$ cat src/rtl/mc_cpu_pkg.sv
// Shared constants for the multi-cycle CPU control path: opcodes, sequencer
// state codes and the ALU/PC mux select codes.
package mc_cpu_pkg;

   localparam logic [5:0] OP_RTYPE = 6'b000000;
   localparam logic [5:0] OP_LW    = 6'b100011;
   localparam logic [5:0] OP_SW    = 6'b101011;
   localparam logic [5:0] OP_BEQ   = 6'b000100;
   localparam logic [5:0] OP_J     = 6'b000010;
   localparam logic [5:0] OP_ADDI  = 6'b001000;

   typedef enum logic [3:0] {
      S_IF   = 4'd0,
      S_ID   = 4'd1,
      S_MA   = 4'd2,
      S_MR   = 4'd3,
      S_LWB  = 4'd4,
      S_MW   = 4'd5,
      S_RX   = 4'd6,
      S_RWB  = 4'd7,
      S_BEQ  = 4'd8,
      S_JMP  = 4'd9,
      S_IX   = 4'd10,
      S_IWB  = 4'd11,
      S_TRAP = 4'd12
   } state_t;

   localparam logic [1:0] SRCB_B       = 2'b00;
   localparam logic [1:0] SRCB_FOUR    = 2'b01;
   localparam logic [1:0] SRCB_IMM     = 2'b10;
   localparam logic [1:0] SRCB_IMM_SH2 = 2'b11;

   localparam logic [1:0] ALUOP_ADD   = 2'b00;
   localparam logic [1:0] ALUOP_SUB   = 2'b01;
   localparam logic [1:0] ALUOP_FUNCT = 2'b10;

   localparam logic [1:0] PCSRC_ALU    = 2'b00;
   localparam logic [1:0] PCSRC_ALUOUT = 2'b01;
   localparam logic [1:0] PCSRC_JUMP   = 2'b10;

endpackage

$ cat src/rtl/mc_ctrl_fsm.sv
// Multi-cycle CPU control sequencer: state register, next-state logic and output decode.
// Define ILLEGAL_TRAP_EN to trap on unknown opcodes instead of treating them as NOPs.
module mc_ctrl_fsm
   import mc_cpu_pkg::*;
(
   input  logic       clk,
   input  logic       rst,
   input  logic [5:0] opcode,
   input  logic       mem_ready,
   output logic       pc_write,
   output logic       pc_write_cond,
   output logic       i_or_d,
   output logic       mem_read,
   output logic       mem_write,
   output logic       ir_write,
   output logic       mem_to_reg,
   output logic       reg_dst,
   output logic       reg_write,
   output logic       alu_src_a,
   output logic [1:0] alu_src_b,
   output logic [1:0] alu_op,
   output logic [1:0] pc_source,
   output logic [3:0] state_o,
   output logic       trap
);

   state_t state_q, state_d;

   always_ff @(posedge clk or posedge rst) begin
      if (rst) state_q <= S_IF;
      else     state_q <= state_d;
   end

   always_comb begin
      state_d = state_q;
      case (state_q)
         S_IF:  if (mem_ready) state_d = S_ID;
         S_ID: begin
            case (opcode)
               OP_RTYPE:     state_d = S_RX;
               OP_LW, OP_SW: state_d = S_MA;
               OP_BEQ:       state_d = S_BEQ;
               OP_J:         state_d = S_JMP;
               OP_ADDI:      state_d = S_IX;
`ifdef ILLEGAL_TRAP_EN
               default:      state_d = S_TRAP;
`else
               default:      state_d = S_IF;   // NOP: PC was already advanced in IF
`endif
            endcase
         end
         S_MA:  state_d = (opcode == OP_LW) ? S_MR : S_MW;
         S_MR:  if (mem_ready) state_d = S_LWB;
         S_LWB: state_d = S_IF;
         S_MW:  if (mem_ready) state_d = S_IF;
         S_RX:  state_d = S_RWB;
         S_RWB: state_d = S_IF;
         S_IX:  state_d = S_IWB;
         S_IWB: state_d = S_IF;
         S_BEQ: state_d = S_IF;
         S_JMP: state_d = S_IF;
`ifdef ILLEGAL_TRAP_EN
         S_TRAP: state_d = S_TRAP;
`endif
         default: state_d = S_IF;
      endcase
   end

   always_comb begin
      pc_write      = 1'b0;
      pc_write_cond = 1'b0;
      i_or_d        = 1'b0;
      mem_read      = 1'b0;
      mem_write     = 1'b0;
      ir_write      = 1'b0;
      mem_to_reg    = 1'b0;
      reg_dst       = 1'b0;
      reg_write     = 1'b0;
      alu_src_a     = 1'b0;
      alu_src_b     = SRCB_B;
      alu_op        = ALUOP_ADD;
      pc_source     = PCSRC_ALU;
`ifdef ILLEGAL_TRAP_EN
      trap          = 1'b0;
`endif
      case (state_q)
         S_IF: begin
            mem_read  = 1'b1;
            alu_src_b = SRCB_FOUR;
            ir_write  = mem_ready;
            pc_write  = mem_ready;
         end
         S_ID:  alu_src_b = SRCB_IMM_SH2;
         S_MA: begin
            alu_src_a = 1'b1;
            alu_src_b = SRCB_IMM;
         end
         S_MR: begin
            mem_read = 1'b1;
            i_or_d   = 1'b1;
         end
         S_LWB: begin
            reg_write  = 1'b1;
            mem_to_reg = 1'b1;
         end
         S_MW: begin
            mem_write = 1'b1;
            i_or_d    = 1'b1;
         end
         S_RX: begin
            alu_src_a = 1'b1;
            alu_op    = ALUOP_FUNCT;
         end
         S_RWB: begin
            reg_write = 1'b1;
            reg_dst   = 1'b1;
         end
         S_IX: begin
            alu_src_a = 1'b1;
            alu_src_b = SRCB_IMM;
         end
         S_IWB: reg_write = 1'b1;
         S_BEQ: begin
            alu_src_a     = 1'b1;
            alu_op        = ALUOP_SUB;
            pc_write_cond = 1'b1;
            pc_source     = PCSRC_ALUOUT;
         end
         S_JMP: begin
            pc_write  = 1'b1;
            pc_source = PCSRC_JUMP;
         end
`ifdef ILLEGAL_TRAP_EN
         S_TRAP: trap = 1'b1;
`endif
         default: ;
      endcase
   end

`ifndef ILLEGAL_TRAP_EN
   assign trap = 1'b0;
`endif

   assign state_o = state_q;

endmodule

$ cat config.mk
export PLATFORM = ihp-sg13g2
export DESIGN_NAME = mc_ctrl_fsm
export DESIGN_NICKNAME = d
export VERILOG_FILES = /design/src/rtl/mc_cpu_pkg.sv /design/src/rtl/mc_ctrl_fsm.sv
export SDC_FILE = /design/constraint.sdc
export NUM_CORES = 1
export LEC_CHECK = 0
export ABC_AREA = 0
export BUFFER_PORTS_ARGS = -buffer_cell sg13g2_buf_2
export CAP_MARGIN = 30
export CORE_AREA = 24 24 87 90
export DETAILED_ROUTE_END_ITERATION = 8
export DIE_AREA = 0 0 111 114
export PLACE_DENSITY_LB_ADDON = 0.3
export SYNTH_ARGS = -nofsm -noshare
export SYNTH_HDL_FRONTEND = slang
export SYNTH_SLANG_ARGS = --single-unit
$ cat constraint.sdc
create_clock -name clk -period 0.85 [get_ports clk]
set_input_delay 0 -clock clk [delete_from_list [all_inputs] [get_ports clk]]
set_output_delay 0 -clock clk [all_outputs]
set_load 0.02 [all_outputs]
==> run_results.csv, run 1 <==
group,metric,value,unit
critical_path,cp_cell_sequence,"nor2b_2, inv_2, o21ai_1, a22oi_1, o21ai_1",
floorplanning,die_h,114,um
floorplanning,start_util,0.256,
synthesis,ys_ff_latch,4,
grt,grt_max_degree,9,
grt,antenna_found_initial,0,
synthesis,synth_cells,87,
critical_path,crit_buf_inv,1,
clock_tree,cts_htree_levels,1,
pwr,ir_drop,5.01,mV
clock_tree,cts_tree,"built",
synthesis,synth_cell_types,25,
outcome,violations,"setup timing",
grt,grt_first_pass_wirelength,4800,um
synthesis,syn_nets,96,
synthesis,syn_area,973,sq um
synthesis,syn_avg_cell_area,11.2,sq um
sta,report.final.slew_viol_count,0,
placed_design,dp_slack,-0.0246,ns
clock_tree,cts.clk_slew.worst_paths,0.04,ns
grt,grt-ovfl-total,0,
clock_tree,clock_latency,0.14,ns
critical_path,path_max_fanout,6,
sta,fin_ws,-0.0200,ns
sta,period_share,1.02,
layout,drive_above_1_share,0.483,
grt,grt_pass1_vias,793,
pwr,powerDensity,466,nW/um^2
critical_path,r2r_end,"state_o[2]$_DFFE_PP0P_",
synthesis,synthXorXnorAreaFrac,0.0299,
job,drv_cap,0,
synthesis,yosysWarnings,1,
layout,layout.nets,155,
routing,dr.first_iter.drc_count,51,
sta,timing.fmax,1150,MHz
sta,skew,0.00654,ns
layout,largest_register_ffs,4,
critical_path,r2r_start,"state_o[0]$_DFFE_PP0P_",
synthesis,synth-simple-area-share,0.466,
sta,max-slew-margin-rel,0.928,
floorplanning,fp-row-count,16,
critical_path,startpoint_type,"flip-flop",
clock_tree,cts_root_buf,"buf_2",
critical_path,critPathSlowestCell,"dfrbpq_2",
clock_tree,cts_sinks,4,
outcome,status,"complete, but fails checks",
floorplanning,ios,30,
routing,ant_nets,0,
sta,final_hold_viol_count,0,
placed_design,gp_congestion,0.527,
clock_tree,cts_made_buffers,3,
critical_path,slowest_delay,0.24,ns
floorplanning,core,3800,sq um
floorplanning,nWellTaps,0,
placed_design,dp_cells,135,
critical_path,path_class,"flip-flop to flip-flop",
layout,n_antenna_cell,0,
routing,vias_per_cell,5.34,
critical_path,endpoint_kind,"flip-flop",
pwr,p_leak,142,nW
placed_design,io_buffers,28,
worst_hold_path,hp-class,"input port to asynchronous set/reset pin",
routing,routed_wl,3300,um
placed_design,dp_hpwl,2630,um
routing,drc,0,
layout,fin_cells,145,
floorplanning,die_w,111,um
synthesis,synth_compound_area_frac,0.185,
sta,setup_viol,3,
synthesis,synth_comb_area_leader,"simple AND/OR/NAND/NOR gates",
routing,wire_per_inst,22.8,um
sta,rsz0062_at_grt,"true",
sta,drv_fanout,0,
sta,tightest_slew,0.181,ns
critical_path,r2r_slack,-0.02,ns
synthesis,synthMuxAreaShare,0,
clock_tree,clk_path_buf_depth,2,
layout,syn2layout_area_growth,71.5,%
floorplanning,die-area,12700,sq um
critical_path,crit_top_cell,"o21ai_1",
critical_path,required,0.85,ns
critical_path,rr_worst_depth,5,
routing,vias,774,
critical_path,cp.arrival,0.87,ns
routing,first_pass_iters,4,
sta,timing.final.crit_period,0.870,ns
grt,grt_usage,0.0340,
critical_path,critPathTopFamily,"compound AO/OA/AOI/OAI gates",
synthesis,seq_area_frac_synth,0.202,
==> metrics by stage <==
| step | instance area [sq um] | utilization | power, mW | hold slack [ns] | TNS [ns] |
|---|---|---|---|---|---|
| 2_1_floorplan | 982 | - | 0.439 | 0.117 | -0.0577 |
| 3_3_place_gp | 1380 | 0.362 | 0.555 | 0.273 | 0 |
| 3_5_place_dp | 1380 | 0.362 | 0.557 | 0.280 | -0.0456 |
| 4_1_cts | 1500 | 0.395 | 0.735 | 0.137 | -0.0245 |
| 5_1_grt | 1670 | 0.438 | 0.825 | 0.127 | -0.536 |
| 6_report | 1670 | 0.438 | 0.777 | 0.133 | -0.0413 |
==> kinds of logic after synthesis <==
kind of cell	count (synthesis)
xor+xnor	2
compound gates	19
simple gates	48
buf+inv	13
other cells	1
flops	4
==> worst reg2reg max path, stage delays in order, from the launching register on <==
cell and delay (ns):
dfrbpq_2 0.24, nor2b_2 0.16, inv_2 0.05, o21ai_1 0.09
a22oi_1 0.10, o21ai_1 0.10
==> where the power goes <==
| group | switching, mW | internal [mW] |
|---|---|---|
| clock network | 0.0487 | 0.0820 |
| registers | 0.0141 | 0.273 |
| logic | 0.177 | 0.181 |
| total | 0.240 | 0.536 |
==> cells in the final DEF (no fill, tap or decap) <==
master / netlist / layout
nor2b_1: 4 / 1
nand3_1: 3 / 3
buf_1: 6 / 23
and3_1: 1 / 1
buf_8: 1 / 8
o21ai_1: 12 / 12
dfrbpq_2: 0 / 4
buf_2: 2 / 35
a21oi_1: 4 / 2
nand4_1: 1 / 1
a21o_1: 1 / 1
nand2b_2: 1 / 2
nor3_1: 7 / 5
nor2b_2: 0 / 3
and2_1: 1 / 1
a22oi_1: 2 / 2
nor2_1: 12 / 5
nand2_2: 0 / 1
inv_2: 0 / 2
nor3_2: 0 / 2
nor4_2: 2 / 3
tielo: 1 / 1
xnor2_1: 2 / 2
or3_1: 1 / 1
nand2_1: 3 / 2
or2_1: 3 / 3
nor4_1: 3 / 2
a21oi_2: 0 / 2
nor2_2: 0 / 7
inv_1: 4 / 2
nand2b_1: 6 / 5
buf_4: 0 / 1
==> repair_timing <==
action	4_1_cts	5_1_grt
hold buffers	0	0
gates resized for setup	15	24
setup endpoints to repair	13	14
setup buffers	4	6
pin swaps	7	8
==> synthesized netlist by cell type (all sizes together) <==
| master | instances | area [sq um] |
|---|---|---|
| nor2 | 12 | 87.1 |
| nor3 | 7 | 63.5 |
| buf | 9 | 85.3 |
| or2 | 3 | 27.2 |
| xnor2 | 2 | 29.0 |
| nand2 | 3 | 21.8 |
| nand3 | 3 | 27.2 |
| dfrbpq | 4 | 196 |
| o21ai | 12 | 109 |
| and3 | 1 | 12.7 |
| a22oi | 2 | 21.7 |
| tielo | 1 | 7.26 |
| a21oi | 4 | 36.3 |
| a21o | 1 | 12.7 |
| inv | 4 | 21.8 |
| nand4 | 1 | 10.9 |
| or3 | 1 | 12.7 |
| nand2b | 7 | 68.9 |
| nor2b | 4 | 36.3 |
| and2 | 1 | 9.07 |
| nor4 | 5 | 76.2 |
==> area by class of cell <==
cell class              count  area [sq um]
flip-flops and latches      4           203
multi-input cells          69           744
fillers                   257          2140
inverters                   4          25.4
tie cells                   1          7.26
repair buffers             63           653
clock buffers               4          34.5
==> worst max-delay path by stage <==
stage | endpoint | slack, ns | from | cells past startpoint
detailed placement | state_o[3]$_DFFE_PP0P_ | -0.02 | state_o[0]$_DFFE_PP0P_ | 5
global route | state_o[3]$_DFFE_PP0P_ | -0.09 | state_o[0]$_DFFE_PP0P_ | 5
CTS | state_o[1]$_DFFE_PP0P_ | -0.01 | state_o[0]$_DFFE_PP0P_ | 6
global placement | state_o[1]$_DFFE_PP0P_ | 0.007 | state_o[0]$_DFFE_PP0P_ | 6
floorplan | state_o[0]$_DFFE_PP0P_ | -0.03 | state_o[2]$_DFFE_PP0P_ | 6
finish | state_o[2]$_DFFE_PP0P_ | -0.02 | state_o[0]$_DFFE_PP0P_ | 5
==> per-layer routing <==
layer   wire length (um)  global-route usage
Metal2              1910              0.0933
Metal3              1350              0.0489
Metal4                40                   0
Metal5                 0                   0
Power figures use the tool's default switching activity.
==> run 2, diff against run 1 <==
Settings changed: ABC_AREA 0 to default.
Clock period 0.85 ns to 0.84 ns, I/O delays scaled along.
==> run 2 against run 1 <==
Compared with the run above:
- the run still ends with setup timing unresolved
- sequential share of layout area decreased by 0.26 points
- cell area increased by 2.2%
- utilization increased by 0.95 points
- wire length increased by 4.4%
- clock power decreased by 8%
- first-iteration DRC count decreased by 29%
- die area unchanged
- count of clock-buffer cells in the layout decreased by 1
- combinational power about the same
- clock skew decreased by 0.0034 ns
- power decreased by 1.4%
==> run_results.csv, run 2 (synthesized netlist as in run 1, its figures left out) <==
group,metric,value,unit
outcome,status,"complete, but fails checks",
outcome,violations,"setup timing",
layout,syn2layout_area_growth,75.2,%
layout,layout.nets,155,
sta,drv_fanout,0,
critical_path,path_max_fanout,7,
placed_design,gp_congestion,0.504,
layout,mostFrequentLayoutCells,"35 x buf_2, 20 x buf_1, 12 x o21ai_1",
pwr,powerDensity,449,nW/um^2
sta,rsz0062_at_grt,"true",
sta,period_share,1.05,
critical_path,r2r_slack,-0.04,ns
pwr,switchingPower,0.242,mW
floorplanning,die-area,12700,sq um
grt,grt_max_degree,9,
grt,antenna_found_initial,0,
critical_path,slowest_delay,0.21,ns
floorplanning,fp-row-count,16,
placed_design,dp_hpwl,2710,um
sta,report.final.slew_viol_count,0,
layout,largest_register_ffs,4,
clock_tree,cts_htree_levels,1,
pwr,internal_power,0.524,mW
layout,layout_commonest_cell,"buf_2",
routing,drc,0,
clock_tree,cts_tree,"built",
routing,ant_nets,0,
job,drv_cap,0,
critical_path,r2r_end,"state_o[3]$_DFFE_PP0P_",
sta,fin_ws,-0.0452,ns
sta,worst_hold_slack,0.147,ns
floorplanning,ios,30,
sta,tightest_slew,0.197,ns
routing,routed_wl,3450,um
critical_path,startpoint,"state_o[1]$_DFFE_PP0P_",
placed_design,io_buffers,28,
layout,n_antenna_cell,0,
grt,grt_first_pass_wirelength,5340,um
pwr,ir_drop,2.68,mV
critical_path,cp.arrival,0.89,ns
sta,skew,0.00311,ns
floorplanning,die_w,111,um
sta,max-slew-margin-rel,0.921,
critical_path,startpoint_type,"flip-flop",
worst_hold_path,hp-class,"input port to asynchronous set/reset pin",
critical_path,crit_top_cell,"buf_8",
placed_design,dp_cells,133,
floorplanning,core,3800,sq um
pwr,pwr-share-clk,0.157,
clock_tree,cts_sinks,4,
grt,grt-ovfl-total,0,
routing,wl_metal3,1430,um
floorplanning,nWellTaps,0,
routing,vias_per_cell,5.50,
sta,timing.final.crit_period,0.885,ns
sta,timing.fmax,1130,MHz
floorplanning,die_h,114,um
critical_path,required,0.84,ns
critical_path,rr_worst_depth,5,
critical_path,r2r_start,"state_o[2]$_DFFE_PP0P_",
layout,fill_cells,245,
critical_path,critPathCapture,"pc_write",
layout,drive_above_1_share,0.486,
sta,setup_viol,6,
sta,final_hold_viol_count,0,
grt,grt_usage,0.0384,
floorplanning,start_util,0.256,
clock_tree,clock_latency,0.14,ns
routing,wire_per_inst,24.0,um
routing,wl_metal4,34,um
routing,vias,792,
pwr,p_comb_frac,0.465,
pwr,p_sw_frac,0.316,
routing,first_pass_iters,4,
pwr,p_leak,144,nW
critical_path,path_class,"flip-flop to output port",
pwr,p_total,0.765,mW
critical_path,endpoint_kind,"output port",
clock_tree,cts_made_buffers,3,
grt,grt_pass1_vias,802,
clock_tree,clk_path_buf_depth,2,
routing,dr.first_iter.drc_count,36,
critical_path,critPathSlowestCell,"dfrbpq_2",
layout,fin_cells,144,
clock_tree,cts_root_buf,"buf_2",
pwr,seqPwrFrac,0.378,
routing,wl_metal2,1990,um
critical_path,cp_cell_sequence,"buf_8, nor2_2, buf_2, and3_1, or2_1, buf_8",
clock_tree,cts.clk_slew.worst_paths,0.03,ns
==> run 2: changes by cell type in the layout (fill, tap and decap cells not counted) <==
cell	change
nor3_1	-2
inv_1	+1
nor3_2	+2
nor2b_1	+2
nand2_1	+1
inv_2	-1
nand2_2	-1
buf_1	-3
buf_4	-1
nor2b_2	-2
buf_8	+3
==> run 2: cell type report <==
| type | instances | area, sq um | area share |
|---|---|---|---|
| Clock buffer | 3 | 27.2 | 0.0160 |
| Inverter | 4 | 23.6 | 0.0138 |
| Multi-Input combinational cell | 69 | 748 | 0.439 |
| Sequential cell | 4 | 203 | 0.119 |
| Timing Repair Buffer | 63 | 695 | 0.408 |
| Tie cell | 1 | 7.26 | 0.00426 |
==> run 2: worst min-delay path by stage <==
stage,end,slack [ns]
after global routing,state_o[1]$_DFFE_PP0P_,0.14
after global placement,state_o[1],0.28
after CTS,state_o[1]$_DFFE_PP0P_,0.14
after floorplan,state_o[3]$_DFFE_PP0P_,0.12
final,state_o[1]$_DFFE_PP0P_,0.15
after detailed placement,state_o[0]$_DFFE_PP0P_,0.29
==> run 2: repair_timing <==
item,in CTS,in global routing
pin swaps,7,4
resized for setup,21,19
hold buffers,0,0
setup endpoints to repair,16,18
setup buffers,5,3
==> run 2: power by group through the flow <==
stage | sequential [mW] | clock (mW) | combinational (mW)
3_3_place_gp | 0.289 | 0 | 0.284
6_report | 0.289 | 0.120 | 0.356
2_1_floorplan | 0.294 | 0 | 0.158
3_5_place_dp | 0.288 | 0 | 0.284
4_1_cts | 0.287 | 0.127 | 0.321
5_1_grt | 0.290 | 0.141 | 0.386
==> run 2: metal layers <==
layer	track usage	share of wire	vias up
Metal1	-	-	413
Metal2	0.105	0.58	365
Metal3	0.0557	0.41	14
Metal4	0	0.0099	0
Metal5	0	0	-
==> run 2: critical path: cells and delay by family, from the launching register on <==
family / cells / cell delay [ns]
flops: 1 / 0.21
buf+inv: 3 / 0.26
simple gates: 3 / 0.28
==> run 2: per-stage QoR <==
| step | cell area (sq um) | worst slack [ns] | TNS, ns | utilization |
|---|---|---|---|---|
| 4_1_cts | 1570 | -0.0342 | -0.129 | 0.412 |
| 6_report | 1700 | -0.0452 | -0.186 | 0.448 |
| 5_1_grt | 1700 | -0.129 | -1.02 | 0.448 |
| 3_3_place_gp | 1380 | -0.0120 | -0.0120 | 0.362 |
| 3_5_place_dp | 1380 | -0.0326 | -0.0388 | 0.362 |
| 2_1_floorplan | 1000 | -0.0408 | -0.0502 | - |
==> run 3, diff against run 2 <==
Settings changed: ABC_AREA from default to 1.
==> run 3 against run 2 <==
Compared with the run above:
- register-to-register slack better by 0.02 ns
- non-clock buffer count is 11 lower
- the run still ends with setup timing unresolved
- maximum frequency is 2.0% higher
- largest cell class unchanged
- sequential share of layout area is 2.0 points higher
- combinational power is 130% higher
- sequential power is 28% higher
- power is 70% higher
- via count is 11% lower
==> run_results.csv, run 3 <==
group,metric,value,unit
job,drv_cap,0,
floorplanning,die_h,114,um
floorplanning,nWellTaps,0,
pwr,switchingPower,0.533,mW
floorplanning,start_util,0.240,
critical_path,cp_cell_sequence,"inv_4, nand2_2, nor2_2, nand2_2, buf_2, nor2_2, or2_1, buf_8",
clock_tree,cts.clk_slew.worst_paths,0.03,ns
critical_path,endpoint_kind,"output port",
clock_tree,clk_path_buf_depth,2,
pwr,powerDensity,889,nW/um^2
sta,report.final.slew_viol_count,0,
floorplanning,core,3800,sq um
clock_tree,cts_sinks,4,
synthesis,syn_avg_cell_area,10.3,sq um
pwr,ir_drop,8.24,mV
critical_path,path_max_fanout,5,
sta,rsz0062_at_grt,"true",
synthesis,synth_cells,89,
pwr,p_comb_frac,0.630,
placed_design,postPlaceCellArea,1230,sq um
clock_tree,hold_buffers,0,
layout,n_antenna_cell,0,
critical_path,required,0.84,ns
clock_tree,cts_tree,"built",
sta,final_hold_viol_count,0,
placed_design,dp_slack,-0.0358,ns
pwr,pwr-share-clk,0.087,
synthesis,ys_top_cells_by_area,"dfrbpq_1 21%, nand2_1 15%, nand2_2 9.5%",
grt,grt_first_pass_wirelength,4310,um
clock_tree,clock_latency,0.13,ns
synthesis,synthTopCellsByCount,"19 x nand2_1, 11 x inv_1, 11 x nor2_1",
sta,max-slew-margin-rel,0.940,
sta,setup_viol,5,
synthesis,yosysWarnings,1,
grt,grt_max_degree,8,
layout,largest_register_ffs,4,
outcome,violations,"setup timing",
critical_path,path_class,"flip-flop to output port",
floorplanning,die_w,111,um
placed_design,io_buffers,28,
routing,drc,0,
layout,mostFrequentLayoutCells,"34 x buf_2, 17 x buf_1, 15 x nand2_1",
layout,layout.nets,152,
routing,vias_per_cell,4.97,
grt,antenna_found_initial,0,
sta,tightest_slew,0.151,ns
routing,vias,701,
clock_tree,cts_root_buf,"buf_2",
layout,drive_above_1_share,0.504,
floorplanning,die-area,12700,sq um
synthesis,synthFlopType,"dfrbpq_1",
placed_design,dp_hpwl,2230,um
critical_path,startpoint,"state_o[2]$_DFFE_PP0P_",
critical_path,cp.arrival,0.87,ns
routing,first_pass_iters,4,
synthesis,ys_ff_latch,4,
grt,grt_pass1_vias,740,
layout,design_area,1460,sq um
sta,timing.fmax,1150,MHz
layout,layout_commonest_cell,"buf_2",
grt,grt-ovfl-total,0,
floorplanning,ios,30,
critical_path,r2r_start,"state_o[2]$_DFFE_PP0P_",
routing,wire_per_inst,20.1,um
sta,fin_ws,-0.0281,ns
layout,syn2layout_area_growth,60.1,%
critical_path,slowest_delay,0.21,ns
synthesis,syn_area,914,sq um
synthesis,seq_area_frac_synth,0.214,
routing,dr.first_iter.drc_count,45,
placed_design,gp_congestion,0.537,
floorplanning,fp-row-count,16,
clock_tree,cts_made_buffers,3,
sta,timing.final.crit_period,0.868,ns
synthesis,synth_cell_types,20,
pwr,internal_power,0.769,mW
sta,drv_fanout,0,
synthesis,yosysMostFrequentCell,"nand2_1",
pwr,p_sw_frac,0.409,
routing,routed_wl,2830,um
pwr,seqPwrFrac,0.283,
synthesis,syn_nets,98,
sta,worst_hold_slack,0.102,ns
sta,skew,0.000938,ns
pwr,p_leak,156,nW
critical_path,startpoint_type,"flip-flop",
pwr,p_total,1.30,mW
clock_tree,cts_htree_levels,1,
sta,period_share,1.03,
critical_path,critPathSlowestCell,"dfrbpq_2",
outcome,status,"complete, but fails checks",
grt,grt_usage,0.0315,
synthesis,yosysTopAreaCell,"dfrbpq_1",
worst_hold_path,min_from,"opcode[1]",
worst_hold_path,hp-class,"input port to flip-flop",
routing,ant_nets,0,
synthesis,yosys.area.top_type_share,0.214,
run 3: cell types whose count changed after synthesis, moves of 6 or more:
cell	change
nand2b_1	-6
inv_1	+7
nand2_2	+8
nor3_1	-6
o21ai_1	-11
nand2_1	+16
run 3: cell type report:
type / count / area [sq um]
clock buffer: 3 / 27.2
tie: 1 / 7.26
inverter: 16 / 116
fill: 252 / 2340
multi-input combinational: 65 / 611
timing repair buffer: 52 / 499
sequential: 4 / 203
run 3: per-stage QoR:
stage                     instances  setup TNS (ns)  utilization
after CTS                       140         -0.0708        0.363
after global routing            141          -0.756        0.385
after global placement          124         -0.0642        0.324
final                           141         -0.0908        0.385
after detailed placement        124         -0.0532        0.324
after floorplan                  89               0            -
run 3: cells by family after synthesis:
| logic type | after synthesis | share of synthesized area |
|---|---|---|
| AND/OR/NAND/NOR | 60 | 0.573 |
| buffers and inverters | 19 | 0.149 |
| AO/OA/AOI/OAI | 4 | 0.0397 |
| flip-flops | 4 | 0.214 |
| XOR/XNOR | 1 | 0.0159 |
| other | 1 | 0.00794 |
run 3: power groups by stage:
stage | Combinational [mW] | Sequential (mW) | Clock, mW
2_1_floorplan | 0.362 | 0.392 | 0
3_3_place_gp | 0.610 | 0.385 | 0
3_5_place_dp | 0.611 | 0.383 | 0
4_1_cts | 0.729 | 0.368 | 0.118
5_1_grt | 0.918 | 0.370 | 0.131
6_report | 0.820 | 0.369 | 0.113
run 3: final timing paths:
kind                                                to  slack (ns)  cells after the start
worst max-delay path                          pc_write       -0.03                      8
worst min-delay path            state_o[3]$_DFFE_PP0P_        0.10                      3
worst max register to register  state_o[0]$_DFFE_PP0P_       -0.02                      9
worst min register to register  state_o[2]$_DFFE_PP0P_        0.42                      3
max in group asynchronous       state_o[3]$_DFFE_PP0P_        0.69                      2
min in group asynchronous       state_o[2]$_DFFE_PP0P_        0.13                      2
run 3: repair_timing:
action,in CTS,in global routing
setup buffers,13,3
endpoints found under the setup margin,5,14
gates resized for setup,5,15
pin swaps,4,9
run 3: critical path: cells and delay by family (launching register included):
family | cells | cell delay [ns]
buffers and inverters | 3 | 0.20
DFF | 1 | 0.21
and+or+nand+nor | 5 | 0.31
run 3: metal layers:
metal / wire, um / global-route usage / part of all wire
Metal5: 0 / 0 / 0
Metal4: 26 / 0 / 0.0092
Metal3: 1400 / 0.0580 / 0.49
Metal2: 1410 / 0.0690 / 0.50
